<file path="config.mk">
export PLATFORM = asap7
export DESIGN_NAME = ram_req_ctrl
export DESIGN_NICKNAME = d
export VERILOG_FILES = /design/src/rtl/ram_req_ctrl.sv
export SDC_FILE = /design/constraint.sdc
export NUM_CORES = 1
export LEC_CHECK = 0
export BUFFER_PORTS_ARGS = -buffer_cell BUFx4_ASAP7_75t_R
export CELL_PAD_IN_SITES_DETAIL_PLACEMENT = 1
export CELL_PAD_IN_SITES_GLOBAL_PLACEMENT = 1
export CORE_MARGIN = 1
export CORE_UTILIZATION = 25
export CORNER = TC
export DETAILED_ROUTE_END_ITERATION = 12
export PLACE_DENSITY = 0.51
export SYNTH_ARGS = -nofsm -noshare
export SYNTH_HDL_FRONTEND = slang
export SYNTH_SLANG_ARGS = --single-unit
</file>
<file path="constraint.sdc">
# times in ps, capacitances in fF
create_clock -name clk -period 470 [get_ports clk]
set_clock_uncertainty 10 [all_clocks]
set_input_delay 23.5 -clock clk [delete_from_list [all_inputs] [get_ports clk]]
set_output_delay 23.5 -clock clk [all_outputs]
set_load 0.5 [all_outputs]
</file>
<file path="src/rtl/ram_req_ctrl.sv">
// ram_req_ctrl: single-port word RAM behind a valid/ready request channel
// and a valid/ready read-response channel.
// After reset an INIT sequence clears every word, one address per cycle,
// and then raises init_done. A read answers one cycle after it is accepted,
// and the response is held until the consumer takes it. While a response is
// completing, the next request can be accepted in the same cycle.
// Optional build macro RAM_PARITY_EN adds a stored even-parity bit per word.
// rsp_err flags a parity mismatch on the response.
// par_flip corrupts the stored parity bit on a write, so the error path can
// be exercised. Without the macro, par_flip is ignored and rsp_err is 0.
module ram_req_ctrl #(
   parameter int ADDR_WIDTH = 6,
   parameter int DATA_WIDTH = 8,
   parameter int DEPTH      = 64
) (
   input  logic                  clk,
   input  logic                  rst_n,
   input  logic                  req_valid,
   output logic                  req_ready,
   input  logic                  req_we,
   input  logic [ADDR_WIDTH-1:0] req_addr,
   input  logic [DATA_WIDTH-1:0] req_wdata,
   output logic                  rsp_valid,
   input  logic                  rsp_ready,
   output logic [DATA_WIDTH-1:0] rsp_data,
   output logic                  init_done,
   input  logic                  par_flip,
   output logic                  rsp_err
);

`ifdef RAM_PARITY_EN
   localparam int WORD_W = DATA_WIDTH + 1;

   // Even parity: the stored bit makes the total count of ones even.
   function automatic logic calc_parity(input logic [DATA_WIDTH-1:0] data);
      return ^data;
   endfunction
`else
   localparam int WORD_W = DATA_WIDTH;
`endif

   localparam logic [ADDR_WIDTH-1:0] LAST_ADDR = ADDR_WIDTH'(DEPTH - 1);

   typedef enum logic [1:0] {
      INIT = 2'd0,
      IDLE = 2'd1,
      RESP = 2'd2
   } state_t;

   logic [WORD_W-1:0]     mem_r [DEPTH];
   state_t                state_r,     state_nxt_s;
   logic [ADDR_WIDTH-1:0] clr_cnt_r,   clr_cnt_nxt_s;
   logic                  init_done_r, init_done_nxt_s;
   logic                  rsp_valid_r, rsp_valid_nxt_s;
   logic [DATA_WIDTH-1:0] rsp_data_r,  rsp_data_nxt_s;
   logic                  rsp_err_r,   rsp_err_nxt_s;
   logic                  req_ready_s;
   logic                  mem_we_s;
   logic [ADDR_WIDTH-1:0] mem_addr_s;
   logic [WORD_W-1:0]     mem_wdata_s;
   logic [WORD_W-1:0]     mem_q_s;
   logic [WORD_W-1:0]     wr_word_s;
   logic                  rd_err_s;

   assign mem_q_s = mem_r[req_addr];

`ifdef RAM_PARITY_EN
   assign wr_word_s = {calc_parity(req_wdata) ^ par_flip, req_wdata};
   assign rd_err_s  = mem_q_s[DATA_WIDTH] != calc_parity(mem_q_s[DATA_WIDTH-1:0]);
`else
   logic unused_par_flip_s;
   assign unused_par_flip_s = par_flip;
   assign wr_word_s         = req_wdata;
   assign rd_err_s          = 1'b0;
`endif

   // Next-state, memory-port and next-output decode for the INIT/IDLE/RESP FSM.
   always_comb begin
      state_nxt_s     = state_r;
      clr_cnt_nxt_s   = clr_cnt_r;
      init_done_nxt_s = init_done_r;
      rsp_valid_nxt_s = rsp_valid_r;
      rsp_data_nxt_s  = rsp_data_r;
      rsp_err_nxt_s   = rsp_err_r;
      req_ready_s     = 1'b0;
      mem_we_s        = 1'b0;
      mem_addr_s      = req_addr;
      mem_wdata_s     = wr_word_s;
      case (state_r)
         INIT: begin
            mem_we_s    = 1'b1;
            mem_addr_s  = clr_cnt_r;
            mem_wdata_s = {WORD_W{1'b0}};
            if (clr_cnt_r == LAST_ADDR) begin
               state_nxt_s     = IDLE;
               clr_cnt_nxt_s   = {ADDR_WIDTH{1'b0}};
               init_done_nxt_s = 1'b1;
            end else begin
               clr_cnt_nxt_s = clr_cnt_r + ADDR_WIDTH'(1);
            end
         end
         IDLE: begin
            req_ready_s = 1'b1;
            if (req_valid && req_we) begin
               mem_we_s = 1'b1;
            end else if (req_valid) begin
               state_nxt_s     = RESP;
               rsp_valid_nxt_s = 1'b1;
               rsp_data_nxt_s  = mem_q_s[DATA_WIDTH-1:0];
               rsp_err_nxt_s   = rd_err_s;
            end else begin
               state_nxt_s = IDLE;
            end
         end
         RESP: begin
            // The response retires in the same cycle that frees the request port.
            req_ready_s = rsp_ready;
            if (rsp_ready && req_valid && !req_we) begin
               rsp_data_nxt_s = mem_q_s[DATA_WIDTH-1:0];
               rsp_err_nxt_s  = rd_err_s;
            end else if (rsp_ready) begin
               mem_we_s        = req_valid;
               state_nxt_s     = IDLE;
               rsp_valid_nxt_s = 1'b0;
            end else begin
               state_nxt_s = RESP;
            end
         end
         default: begin
            state_nxt_s = INIT;
         end
      endcase
   end

   // Control and response registers; reset discards any pending response and restarts the clear.
   always_ff @(posedge clk or negedge rst_n) begin
      if (!rst_n) begin
         state_r     <= INIT;
         clr_cnt_r   <= {ADDR_WIDTH{1'b0}};
         init_done_r <= 1'b0;
         rsp_valid_r <= 1'b0;
         rsp_data_r  <= {DATA_WIDTH{1'b0}};
         rsp_err_r   <= 1'b0;
      end else begin
         state_r     <= state_nxt_s;
         clr_cnt_r   <= clr_cnt_nxt_s;
         init_done_r <= init_done_nxt_s;
         rsp_valid_r <= rsp_valid_nxt_s;
         rsp_data_r  <= rsp_data_nxt_s;
         rsp_err_r   <= rsp_err_nxt_s;
      end
   end

   // Storage array: a single write per cycle; its contents are set by the INIT clear, not by reset.
   always_ff @(posedge clk) begin
      if (mem_we_s) begin
         mem_r[mem_addr_s] <= mem_wdata_s;
      end
   end

   assign req_ready = req_ready_s;
   assign rsp_valid = rsp_valid_r;
   assign rsp_data  = rsp_data_r;
   assign rsp_err   = rsp_err_r;
   assign init_done = init_done_r;

endmodule

</file>
# Word level (Yosys, flattened, before mapping)
# Memories as Yosys holds them, arrays and structs flattened.
# Index checks and enable logic that the tools add are counted.
# totals
wordCells,56
in_bits,20
latch_bits,0
romBits,0
mem_bits_rw,512
regBits,19
memories,1
# memory_table
memory,depth,width,rd,rd_ports_with_merged_regs,write_ports,line_no,rtl
mem_r,64,8,1,0,1,50,logic [WORD_W-1:0] mem_r [DEPTH];
# classes
reduce_logical,10
n_eq_ne,9
order_cmp,0
div,0
muxes,29
n_addsub,1
mul,0
n_shift,0
n_bitwise,0
# ops
op,count
$mux W8,4
$pmux W8 S2,1
$mux W1,12
$mux W6,2
$ne A2 B2 Y1 const B,6
$mux W2,5
$add A6 B1 Y6 const B,1
$eq A6 B6 Y1 const B,1
$pmux W1 S2,3
$pmux W2 S3,1
$reduce_and A5 Y1,1
$reduce_and A4 Y1,1
$logic_and A1 B1 Y1,3
$pmux W1 S3,1
$reduce_and A3 Y1,1
$eq A2 B1 Y1 const B,1
$eq A2 B2 Y1 const B,1
$logic_not A2 Y1,1
$reduce_and A2 Y1,1
$reduce_bool A2 Y1,1
$logic_not A1 Y1,1

# Logic depth before layout (Yosys ltp)
# Gate-level depths: netlist of the first run.
# logic_depth
word_depth,6
mapped_depth,10
ltp_nobuf,7

# Worst setup path before layout of the first run
# OpenSTA, ideal clock, no wires.
# synth_timing
kind,register to register
from,reg state_r[0]
to,mem mem_r[62][6] (netlist name)
synth_period_minus_slack_ps,336.7
arrival_time_ps,308.7
path_stages_with_launch,10
slack_ps,133.3
n_path_buf,2
cell_sequence,DFFASRHQNx1 -> NAND2x1 -> BUFx6f -> NAND2x1 -> OAI21x1 -> AND3x1 -> NAND2x1 -> BUFx3 -> NAND2x1 -> OA21x2
# synth_via
elab_chain_cells,4
# synth_lines
element,line_no,rtl
"start, declared",51,"state_t state_r, state_nxt_s;"
"start signal, assigned",145,state_r <= state_nxt_s;
$eq A2 B2 Y1 (tied with other cells),89,case (state_r)
$pmux W1 S3,89,
$mux W1,156,if (mem_we_s) begin
$mux W1 (not written as such),157,mem_r[mem_addr_s] <= mem_wdata_s;
"end, declared",50,
# Parallel ways exist; a longest one is shown, timed or not.

# Worst setup path after layout of the first run
# layout_timing
from,reg state_r[1]
to,mem mem_r[20][6] (netlist name)
# The elaborated chain is that of the path after synthesis.

==> results of run 1 <==
-- state kept, by name (all words and copies together) (netlist names) --
name	flops
mem_r	512
rsp_valid	1
state_r	2
rsp_data	8
init_done	1
clr_cnt_r	6
-- cells by family after synthesis --
family / share of synthesized area, %
flip-flops: 42.7
XOR/XNOR: 0.219
AND/OR/NAND/NOR: 25.3
other: 0.0239
AO/OA/AOI/OAI: 23.3
buffers and inverters: 8.46
-- repair_timing --
action                                  4_1_cts  5_1_grt
endpoints found under the hold margin        62        0
gates resized for setup                       0        1
setup buffers                                 0        0
hold buffers                                 22        0
endpoints found under the setup margin        0        4
-- worst reg2reg max path, stage by stage, from the launching register on --
cell and delay [ps]:
DFFASRHQNx1 65, NAND2x1 43, BUFx6f 39, NAND2x1 26
OAI21x1 23, AND3x1 81, NAND2x1 82, NAND2x1 28
OA21x2 26
-- layer usage --
layer | vias up | wire, um
M1 | 9445 | -
M2 | 14500 | 4300
M3 | 822 | 5000
M4 | 122 | 457
M5 | 0 | 207
M6 | 0 | 0
M7 | - | 0
-- final cells by class --
| type | instances | area share, % |
|---|---|---|
| clock inverters | 4 | 0.156 |
| inverters | 221 | 2.54 |
| clock buffers | 58 | 3.79 |
| well taps | 353 | 2.69 |
| tie cells | 19 | 0.217 |
| flip-flops and latches | 530 | 40.8 |
| multi-input cells | 1866 | 46.6 |
| repair buffers | 121 | 3.18 |
-- synth_stat cells (all sizes together) --
cell type	number
AND2	30
AND3	169
AND4	5
AO21	263
AO221	1
AO222	1
AO32	20
AO33	18
AOI21	7
AOI22	2
BUF	250
DFFASRHQN	18
DFFHQN	512
INV	221
NAND2	613
NAND3	1
NOR2	111
OA21	295
OA211	213
OAI21	7
OR2	23
OR3	28
OR4	53
OR5	1
TIEHI	1
TIELO	1
XNOR2	2
XOR2	3
-- placed cells by master (no fill, tap or decap), types with 47 or more instances in the layout --
cell type | netlist | final
AND3x1 | 168 | 168
AO21x1 | 263 | 263
BUFx3 | 100 | 47
DFFHQNx1 | 512 | 512
INVx1 | 219 | 219
NAND2x1 | 601 | 600
NOR2x1 | 110 | 110
OA211x2 | 213 | 213
OA21x2 | 295 | 295
OR4x1 | 53 | 53
-- power by group through the flow --
stage          clock network (mW)  registers [mW]  logic (mW)
6_report                     1.15            1.32       0.133
3_3_place_gp                    0            1.36       0.131
4_1_cts                      1.17            1.32       0.134
5_1_grt                      1.21            1.32       0.140
3_5_place_dp                    0            1.36       0.131
2_1_floorplan                   0            1.36       0.105
-- stage by stage --
stage	hold slack, ps	util [%]
global placement	23.4	25.2
finish	4.94	26.3
floorplan	-7.66	-
detailed placement	23.5	25.2
CTS	0.129	26.3
global route	0.669	26.3
-- final timing paths --
path	slack, ps	cells past startpoint	to	startpoint
setup reg to reg	28	8	mem_r[20][6]	state_r[1]
hold reg to reg	45	1	mem_r[8][0]	mem_r[8][0]
setup / recovery	28	8	mem_r[20][6]	state_r[1]
min in group asynchronous	8	6	init_done	rst_n
max in group asynchronous	402	6	rsp_data[2]	rst_n
hold / removal	5	4	mem_r[61][2]	req_wdata[2]
==> summary.md, run 1 <==
| Metric | Value |
|---|---|
| Status | `finished clean` |
| Critical path's slowest cell | `AND3x1` |
| CP Capture Type | `flop` |
| Core ar. | `0.00145 mm^2` |
| Post-route insts no fill | `3172` |
| Post-Synthesis Cell Area | `366 um^2` |
| Die H | `40.2 um` |
| Final setup viols | `0` |
| Pre-CTS WS | `25.9 ps` |
| Dominant cells by area after synthesis | `DFFHQNx1 (41%), NAND2x1 (14%), OA21x2 (8.2%), OA211x2 (6.8%), AO21x1 (6.3%)` |
| Gpl congestion | `0.548` |
| Warnings from Yosys | `1` |
| Yosys reg bits | `530` |
| Max Transition Viols Final | `0` |
| Critical Path RT | `539 ps` |
| Via count | `24.9k` |
| GR peak layer | `M2` |
| Number of global-route vias before repair | `23.2k` |
| FP Rows | `141` |
| HPWL after DPL | `6.47 mm` |
| Longest Clk Path Bufs | `3` |
| Sw frac | `22.4%` |
| M3 Use GR | `15.4%` |
| CP Max Fanout | `21` |
| NumNets Final | `2813` |
| GR Util M4 | `1.24%` |
| Cells after Synth | `2869` |
| Pin count of the biggest net entering global routing | `67` |
| Root Driver | `BUFx8` |
| # diodes | `0` |
| Tot Pwr | `2.60 mW` |
| Clock share of power | `44.2%` |
| GRT Util Overall | `7.23%` |
| Fmax | `2260 MHz` |
| Synth top area share | `40.8%` |
| Slew headroom | `47.2%` |
| Cts bufs inserted | `34` |
| Startpoint Class | `flop` |
| Multi-input logic area | `178 um^2` |
| CP cell instances | `NAND2x1 -> BUFx6f -> NAND2x1 -> OAI21x1 -> AND3x1 -> NAND2x1 -> NAND2x1 -> OA21x2` |
| Cell variety after synth | `39` |
| Post-DP Area | `366 um^2` |
| Psw | `584 uW` |
| DRT antenna net count | `0` |
| Area grow syn2layout | `4.69%` |
| Remaining DRCs | `0` |
| LEAKAGE | `381 nW` |
| Final hold vios | `0` |
| Initial Utilization | `25.2%` |
| Port Buffers | `29` |
| Power per Cell Area | `6800 mW/mm^2` |
| First-pass GRT wire length | `14.4 mm` |
| Worst-Skew Late Latency | `98 ps` |
| Power Internal | `2.02 mW` |
| Grt M2 use | `17.0%` |
| 1st-pass router iterations | `4` |
| Max incr delay on CP | `80 ps` |
| Share of cells above drive strength 1 | `27.8%` |
| Clock transition at the registers of the reported paths | `19 ps` |
| Vias per Instance | `7.86` |
| Clock sink count | `530` |
| Cell taking the most area after synthesis | `DFFHQNx1` |
| Buf/Inv on CP | `1` |
| RSZ-0062 raised after global routing | `false` |
| Final cycle utilization of the critical path | `94.1%` |
| Comb pwr share | `5.1%` |
| Max cap viols | `0` |
| Final min period | `442 ps` |
| # placed instances | `3088` |
| Grt ovf | `0` |
| Register area share after synthesis | `42.7%` |
| Final worst slack | `27.8 ps` |
| Peak supply drop | `4.53 mV` |
| Post-Route Setup TNS | `0 ps` |
| Routed len/inst | `3.14 um` |
| Sequential cell area | `156 um^2` |
| Setup CP Type | `reg2reg` |
| CTS H-tree depth | `2` |
| CTS tree | `done` |
| Post-route cell area | `383 um^2` |
| Syn_area_per_cell | `0.127 um^2` |
| Die width | `40.2 um` |
| Worst-Margin Slew | `169 ps` |
| Die area | `0.00162 mm^2` |
| Delay-heaviest family, CP | `simple AND/OR/NAND/NOR gates` |
| DR iter-0 viols | `514` |
| Cell mode on critical path | `NAND2x1` |
| # IOs | `32` |
| Final WL | `9.97 mm` |
| Hold Crit Class | `in2reg` |
| Fillers | `7272` |
| Part of the power in registers | `50.7%` |
| Critical Path AT | `511 ps` |
(Power assumes the default switching activity.)
==> inputs of run 2 (changes only) <==
Clock period 470 ps to 535 ps, I/O delays scaled along.
==> summary.md, run 2 (same netlist as run 1, synthesis figures left out) <==
| Metric | Value |
|---|---|
| Hold Crit Class | `in2reg` |
| Final core utilization | `26.1% (-0.20 points)` |
| Remaining DRCs | `0 (unchanged)` |
| CP Capture Type | `flop` |
| Post-route insts no fill | `3150 (-0.69%)` |
| Pre-CTS WS | `70.1 ps (+44.2 ps)` |
| Clock transition at the registers of the reported paths | `16 ps (-3 ps)` |
| Core ar. | `0.00145 mm^2 (unchanged)` |
| Post-Route Setup TNS | `0 ps (unchanged)` |
| Worst-Margin Slew | `315 ps (+146 ps)` |
| Via count | `25.0k (+0.33%)` |
| # IOs | `32 (unchanged)` |
| Final WL | `10.1 mm (+0.85%)` |
| DR iter-0 viols | `647 (+26%)` |
| Most frequent cells in the layout | `NAND2x1 (601), DFFHQNx1 (512), OA21x2 (295)` |
| # diodes | `0 (unchanged)` |
| Grt ovf | `0 (unchanged)` |
| Critical Path AT | `542 ps (+31 ps)` |
| NumNets Final | `2793 (-0.71%)` |
| Psw | `510 uW (-13%)` |
| Gpl congestion | `0.542 (-1.1%)` |
| Clock share of power | `43.3% (-0.9 points)` |
| Status | `finished clean` |
| Clock sink count | `530 (unchanged)` |
| Die area | `0.00162 mm^2 (unchanged)` |
| CTS tree | `done` |
| DRT antenna net count | `0 (unchanged)` |
| Longest Clk Path Bufs | `3 (unchanged)` |
| Vias per Instance | `7.94 (+1.0%)` |
| Post-DP Area | `364 um^2 (-0.48%)` |
| Root Driver | `BUFx8` |
| Max reg flops | `512 (unchanged)` |
| Top reg by flops | `mem_r` |
| Critical path's slowest cell | `AND3x1` |
| Die width | `40.2 um (unchanged)` |
| Area grow syn2layout | `3.90%` |
| Startpoint Class | `flop` |
| Part of the power in registers | `51.4% (+0.7 points)` |
| Fmax | `2120 MHz (-6.4%)` |
| CP Max Fanout | `16 (-24%)` |
| FP Rows | `141 (unchanged)` |
| Hold depth | `5 (+1)` |
| Final hold slack | `10.2 ps (+5.26 ps)` |
| 1st-pass router iterations | `4 (unchanged)` |
| Max cap viols | `0 (unchanged)` |
| Max incr delay on CP | `94 ps (+13 ps)` |
| Setup CP Type | `reg2reg` |
| First-pass GRT wire length | `14.4 mm (+0.24%)` |
| Power Internal | `1.74 mW (-14%)` |
| RSZ-0062 raised after global routing | `false` |
| Max Transition Viols Final | `0 (unchanged)` |
| LEAKAGE | `377 nW (-1.2%)` |
| Comb pwr share | `5.2% (about the same)` |
| RR Endpoint | `mem_r[25][2]` |
| Share of cells above drive strength 1 | `27.2% (-0.60 points)` |
| R2R Setup Slk | `63 ps (+35 ps)` |
| HPWL after DPL | `6.34 mm (-2.1%)` |
| Routed len/inst | `3.19 um (+1.6%)` |
| Cell mode on critical path | `NAND2x1` |
| Critical Path RT | `604 ps (+66 ps)` |
| Port Buffers | `29 (unchanged)` |
| Final cycle utilization of the critical path | `88.3% (-5.8 points)` |
| Number of global-route vias before repair | `23.0k (-0.92%)` |
| Worst Hold Path EP | `mem_r[59][5]` |
| Reg2reg start | `state_r[1]` |
| Tot Pwr | `2.25 mW (-13%)` |
| Slew headroom | `1.46% (-46 points)` |
| Initial Utilization | `25.2% (unchanged)` |
| Final setup viols | `0 (unchanged)` |
| Die H | `40.2 um (unchanged)` |
| Final min period | `472 ps (+30.0 ps)` |
| Post CTS Setup Buffer Count | `0 (unchanged)` |
| # placed instances | `3070 (-0.58%)` |
| Post-route cell area | `380 um^2 (-0.75%)` |
| Delay-heaviest family, CP | `simple AND/OR/NAND/NOR gates` |
| Power per Cell Area | `5930 mW/mm^2 (-13%)` |
| Pin count of the biggest net entering global routing | `99 (+48%)` |
| Worst-Skew Late Latency | `97 ps (about the same)` |
| Start point of the worst hold path | `req_wdata[5]` |
| CTS H-tree depth | `2 (unchanged)` |
| GRT Util Overall | `7.25% (+0.027 points)` |
| Peak supply drop | `3.69 mV (-19%)` |
| Sw frac | `22.7% (+0.23 points)` |
| Cts bufs inserted | `34 (unchanged)` |
| Post-CTS sizing | `0 (unchanged)` |
| Commonest non-fill, non-tap cell in the layout | `NAND2x1` |
| Cell depth of the worst flop-to-flop path | `7 (-1)` |
| Final worst slack | `62.8 ps (+35.0 ps)` |
| Buf/Inv on CP | `0 (-1)` |
| Final hold vios | `0 (unchanged)` |
| CP Depth | `7 (-1)` |
| CP cell instances | `NAND2x1 -> NAND2x1 -> OAI21x1 -> AND3x1 -> NAND2x1 -> NAND2x1 -> OA21x2` |
-- run 2: power groups by stage --
stage	logic [mW]	clock network [mW]	registers, mW
floorplan	0.0926	0	1.20
global placement	0.114	0	1.20
detailed placement	0.114	0	1.20
CTS	0.117	0.993	1.16
global route	0.123	1.03	1.16
finish	0.117	0.976	1.16
-- run 2: final cells by class --
class | count | area (um^2)
timing repair buffer | 101 | 10.3
fill | 7210 | 1070
sequential | 530 | 156
tap | 353 | 10.3
inverter | 221 | 9.74
clock buffer | 55 | 13.7
tie | 19 | 0.831
multi-input combinational | 1866 | 178
clock inverter | 5 | 0.437
-- run 2: worst max-delay path by stage --
stage,startpoint,endpoint
after floorplan,state_r[0],mem_r[62][6]
after global placement,state_r[1],mem_r[25][2]
after detailed placement,state_r[1],mem_r[25][2]
after CTS,state_r[1],mem_r[25][2]
after global routing,state_r[1],mem_r[14][1]
final,state_r[1],mem_r[25][2]
-- run 2: what timing repair did --
item                                    4_1_cts  5_1_grt
hold buffers                                 20        0
endpoints found under the hold margin        35        0
endpoints found under the setup margin        0        0
-- run 2: layer usage --
layer | vias to the layer above | wire length, um | global-route usage [%] | part of all wire (%)
M5 | 0 | 123 | 0.829 | 1.2
M1 | 9403 | - | - | -
M4 | 99 | 447 | 1.18 | 4.4
M3 | 810 | 4980 | 15.3 | 50
M7 | - | 0 | 0 | 0
M6 | 0 | 0 | 0 | 0
M2 | 14700 | 4500 | 17.8 | 45
-- run 2: worst min-delay path, delay by kind of cell --
family | cells | cell delay (ps)
buffers and inverters | 3 | 56
and+or+nand+nor | 1 | 24
AOI/OAI and AO/OA | 1 | 22
==> inputs of run 3 (changes only) <==
Settings changed: CORE_ASPECT_RATIO from default to 1.4.
==> summary.md, run 3 (same netlist as run 1, synthesis figures left out) <==
| Metric | Value |
|---|---|
| Start point of the worst hold path | `req_wdata[7]` |
| Final WL | `10.1 mm (+0.28%)` |
| CP Capture Type | `flop` |
| DR iter-0 viols | `460 (-29%)` |
| Critical path's slowest cell | `NAND2x1` |
| Buf/Inv on CP | `1 (+1)` |
| CP Max Fanout | `27 (+11)` |
| Status | `complete, but fails checks` |
| Post CTS Setup Buffer Count | `0 (unchanged)` |
| Critical Path RT | `598 ps (-7 ps)` |
| Final min period | `492 ps (+20.3 ps)` |
| Most frequent cells in the layout | `NAND2x1 (601), DFFHQNx1 (512), OA21x2 (295)` |
| CTS H-tree depth | `1 (-1)` |
| Post-Route Setup TNS | `0 ps (unchanged)` |
| Cell mode on critical path | `NAND2x1` |
| HPWL after DPL | `6.52 mm (+2.8%)` |
| Power per Cell Area | `6110 mW/mm^2 (+3.1%)` |
| Root Driver | `BUFx16f` |
| Delay-heaviest family, CP | `simple AND/OR/NAND/NOR gates` |
| RR Endpoint | `mem_r[24][1]` |
| GRT Util Overall | `7.24% (-0.015 points)` |
| Hold depth | `3 (-2)` |
| Number of global-route vias before repair | `22.9k (-0.34%)` |
| Fillers | `7216 (+0.083%)` |
| Critical Path AT | `555 ps (+14 ps)` |
| Failing checks | `max-slew violations` |
| Fmax | `2030 MHz (-4.1%)` |
| Share of cells above drive strength 1 | `26.9% (-0.37 points)` |
| Post-route insts no fill | `3201 (+1.6%)` |
| Clock transition at the registers of the reported paths | `20 ps (+4 ps)` |
| Initial Utilization | `25.1% (-0.045 points)` |
| Cell depth of the worst flop-to-flop path | `8 (+1)` |
| Area grow syn2layout | `4.99%` |
| Die area | `0.00162 mm^2 (+0.13%)` |
| Reg2reg start | `state_r[1]` |
| Remaining DRCs | `0 (unchanged)` |
| Max reg flops | `512 (unchanged)` |
| Max Transition Viols Final | `53 (+53)` |
| Max incr delay on CP | `99 ps (+5 ps)` |
| Setup CP Type | `reg2reg` |
| Final setup viols | `0 (unchanged)` |
| RSZ-0062 raised after global routing | `false` |
| Peak supply drop | `4.12 mV (+12%)` |
| Worst-Skew Late Latency | `93 ps (-4 ps)` |
| Final hold vios | `0 (unchanged)` |
| DRT antenna net count | `0 (unchanged)` |
| Via count | `24.6k (-1.7%)` |
| Core ar. | `0.00146 mm^2 (+0.18%)` |
| # placed instances | `3134 (+2.1%)` |
| NumNets Final | `2781 (-0.43%)` |
| # diodes | `0 (unchanged)` |
| CTS tree | `done` |
| First-pass GRT wire length | `14.5 mm (+0.35%)` |
| Cts bufs inserted | `28 (-18%)` |
| Slew headroom | `-10.4% (-12 points)` |
| Longest Clk Path Bufs | `3 (unchanged)` |
| Max cap viols | `0 (unchanged)` |
| LEAKAGE | `380 nW (+0.95%)` |
| # IOs | `32 (unchanged)` |
| Die width | `34.3 um (-15%)` |
| Clock sink count | `530 (unchanged)` |
| Port Buffers | `29 (unchanged)` |
| Hold Crit Class | `in2reg` |
| Pin count of the biggest net entering global routing | `108 (+9.1%)` |
| 1st-pass router iterations | `7 (+3)` |
| Vias per Instance | `7.68 (-3.2%)` |
| Commonest non-fill, non-tap cell in the layout | `NAND2x1` |
| Grt ovf | `0 (unchanged)` |
| Gpl congestion | `0.577 (+6.5%)` |
| Top reg by flops | `mem_r` |
| FP Rows | `167 (+18%)` |
| Startpoint Class | `flop` |
| Final cycle utilization of the critical path | `92.0% (+3.8 points)` |
| R2R Setup Slk | `43 ps (-20 ps)` |
| Routed len/inst | `3.15 um (-1.3%)` |
| Worst-Margin Slew | `353 ps (+38.1 ps)` |
| Die H | `47.2 um (+17%)` |
| CP cell instances | `NAND2x1 -> BUFx3 -> NAND2x1 -> OA211x2 -> AND2x2 -> NAND2x1 -> NOR2x1 -> AOI21x1` |
| Worst Hold Path EP | `mem_r[40][7]` |
==> run 3: changes by cell type in the layout (fill, tap and decap cells not counted), sizes merged <==
| cell | before | now |
|---|---|---|
| CKINVDC | 0 | 2 |
| BUF | 156 | 140 |
==> run 3: layer usage <==
| metal | vias to the layer above | GRT usage (%) | routed length [um] |
|---|---|---|---|
| M4 | 107 | 0.762 | 423 |
| M1 | 9377 | - | - |
| M5 | 2 | 1.25 | 210 |
| M2 | 14300 | 16.2 | 4120 |
| M3 | 854 | 16.4 | 5320 |
| M7 | - | 0 | 2 |
| M6 | 2 | 0 | 0 |
==> run 3: per-stage QoR <==
step / cell area, um^2 / total power, mW / utilization (%) / hold WS [ps] / setup WS, ps
after global placement: 366 / 1.31 / 25.2 / 26.0 / 58.7
after floorplan: 366 / 1.29 / - / -4.41 / 198
after global routing: 384 / 2.39 / 26.4 / 5.18 / 20.3
final: 384 / 2.35 / 26.4 / 10.8 / 42.6
after detailed placement: 366 / 1.31 / 25.2 / 25.7 / 61.1
after CTS: 384 / 2.36 / 26.4 / 0.414 / 47.7
==> run 3: power by group <==
part           internal (mW)  switching, mW
logic                 0.0483         0.0688
registers               1.16              0
clock network          0.638          0.436
==> run 3: layout make-up <==
| class | instances | area [um^2] | share of cell area [%] |
|---|---|---|---|
| Timing Repair Buffer | 95 | 10.2 | 2.65 |
| Clock inverter | 7 | 1.11 | 0.289 |
| Sequential cell | 530 | 156 | 40.7 |
| Clock buffer | 45 | 15.2 | 3.97 |
| Multi-Input combinational cell | 1866 | 178 | 46.5 |
| Tap cell | 418 | 12.2 | 3.18 |
| Inverter | 221 | 9.74 | 2.54 |
| Tie cell | 19 | 0.831 | 0.217 |
==> run 3: worst reg2reg max path, stage by stage (launching register included) <==
cell,delay [ps]
DFFASRHQNx1,65
NAND2x1,62
BUFx3,48
NAND2x1,13
OA211x2,43
AND2x2,57
NAND2x1,125
NOR2x1,33
AOI21x1,20
==> run 3: timing repair <==
action / 4_1_cts / 5_1_grt
setup endpoints to repair: 0 / 0
endpoints found under the hold margin: 21 / 0
hold buffers: 15 / 0
gates resized for setup: 0 / 0
==> run 3: worst max-delay path by stage <==
| stage | from | endpoint | depth (start not counted) | slack, ps |
|---|---|---|---|---|
| after global placement | state_r[1] | mem_r[24][1] | 8 | 59 |
| final | state_r[1] | mem_r[24][1] | 8 | 43 |
| after global routing | state_r[1] | mem_r[24][1] | 8 | 20 |
| after floorplan | state_r[0] | mem_r[62][6] | 9 | 198 |
| after CTS | state_r[1] | mem_r[24][1] | 8 | 48 |
| after detailed placement | state_r[1] | mem_r[24][1] | 8 | 61 |
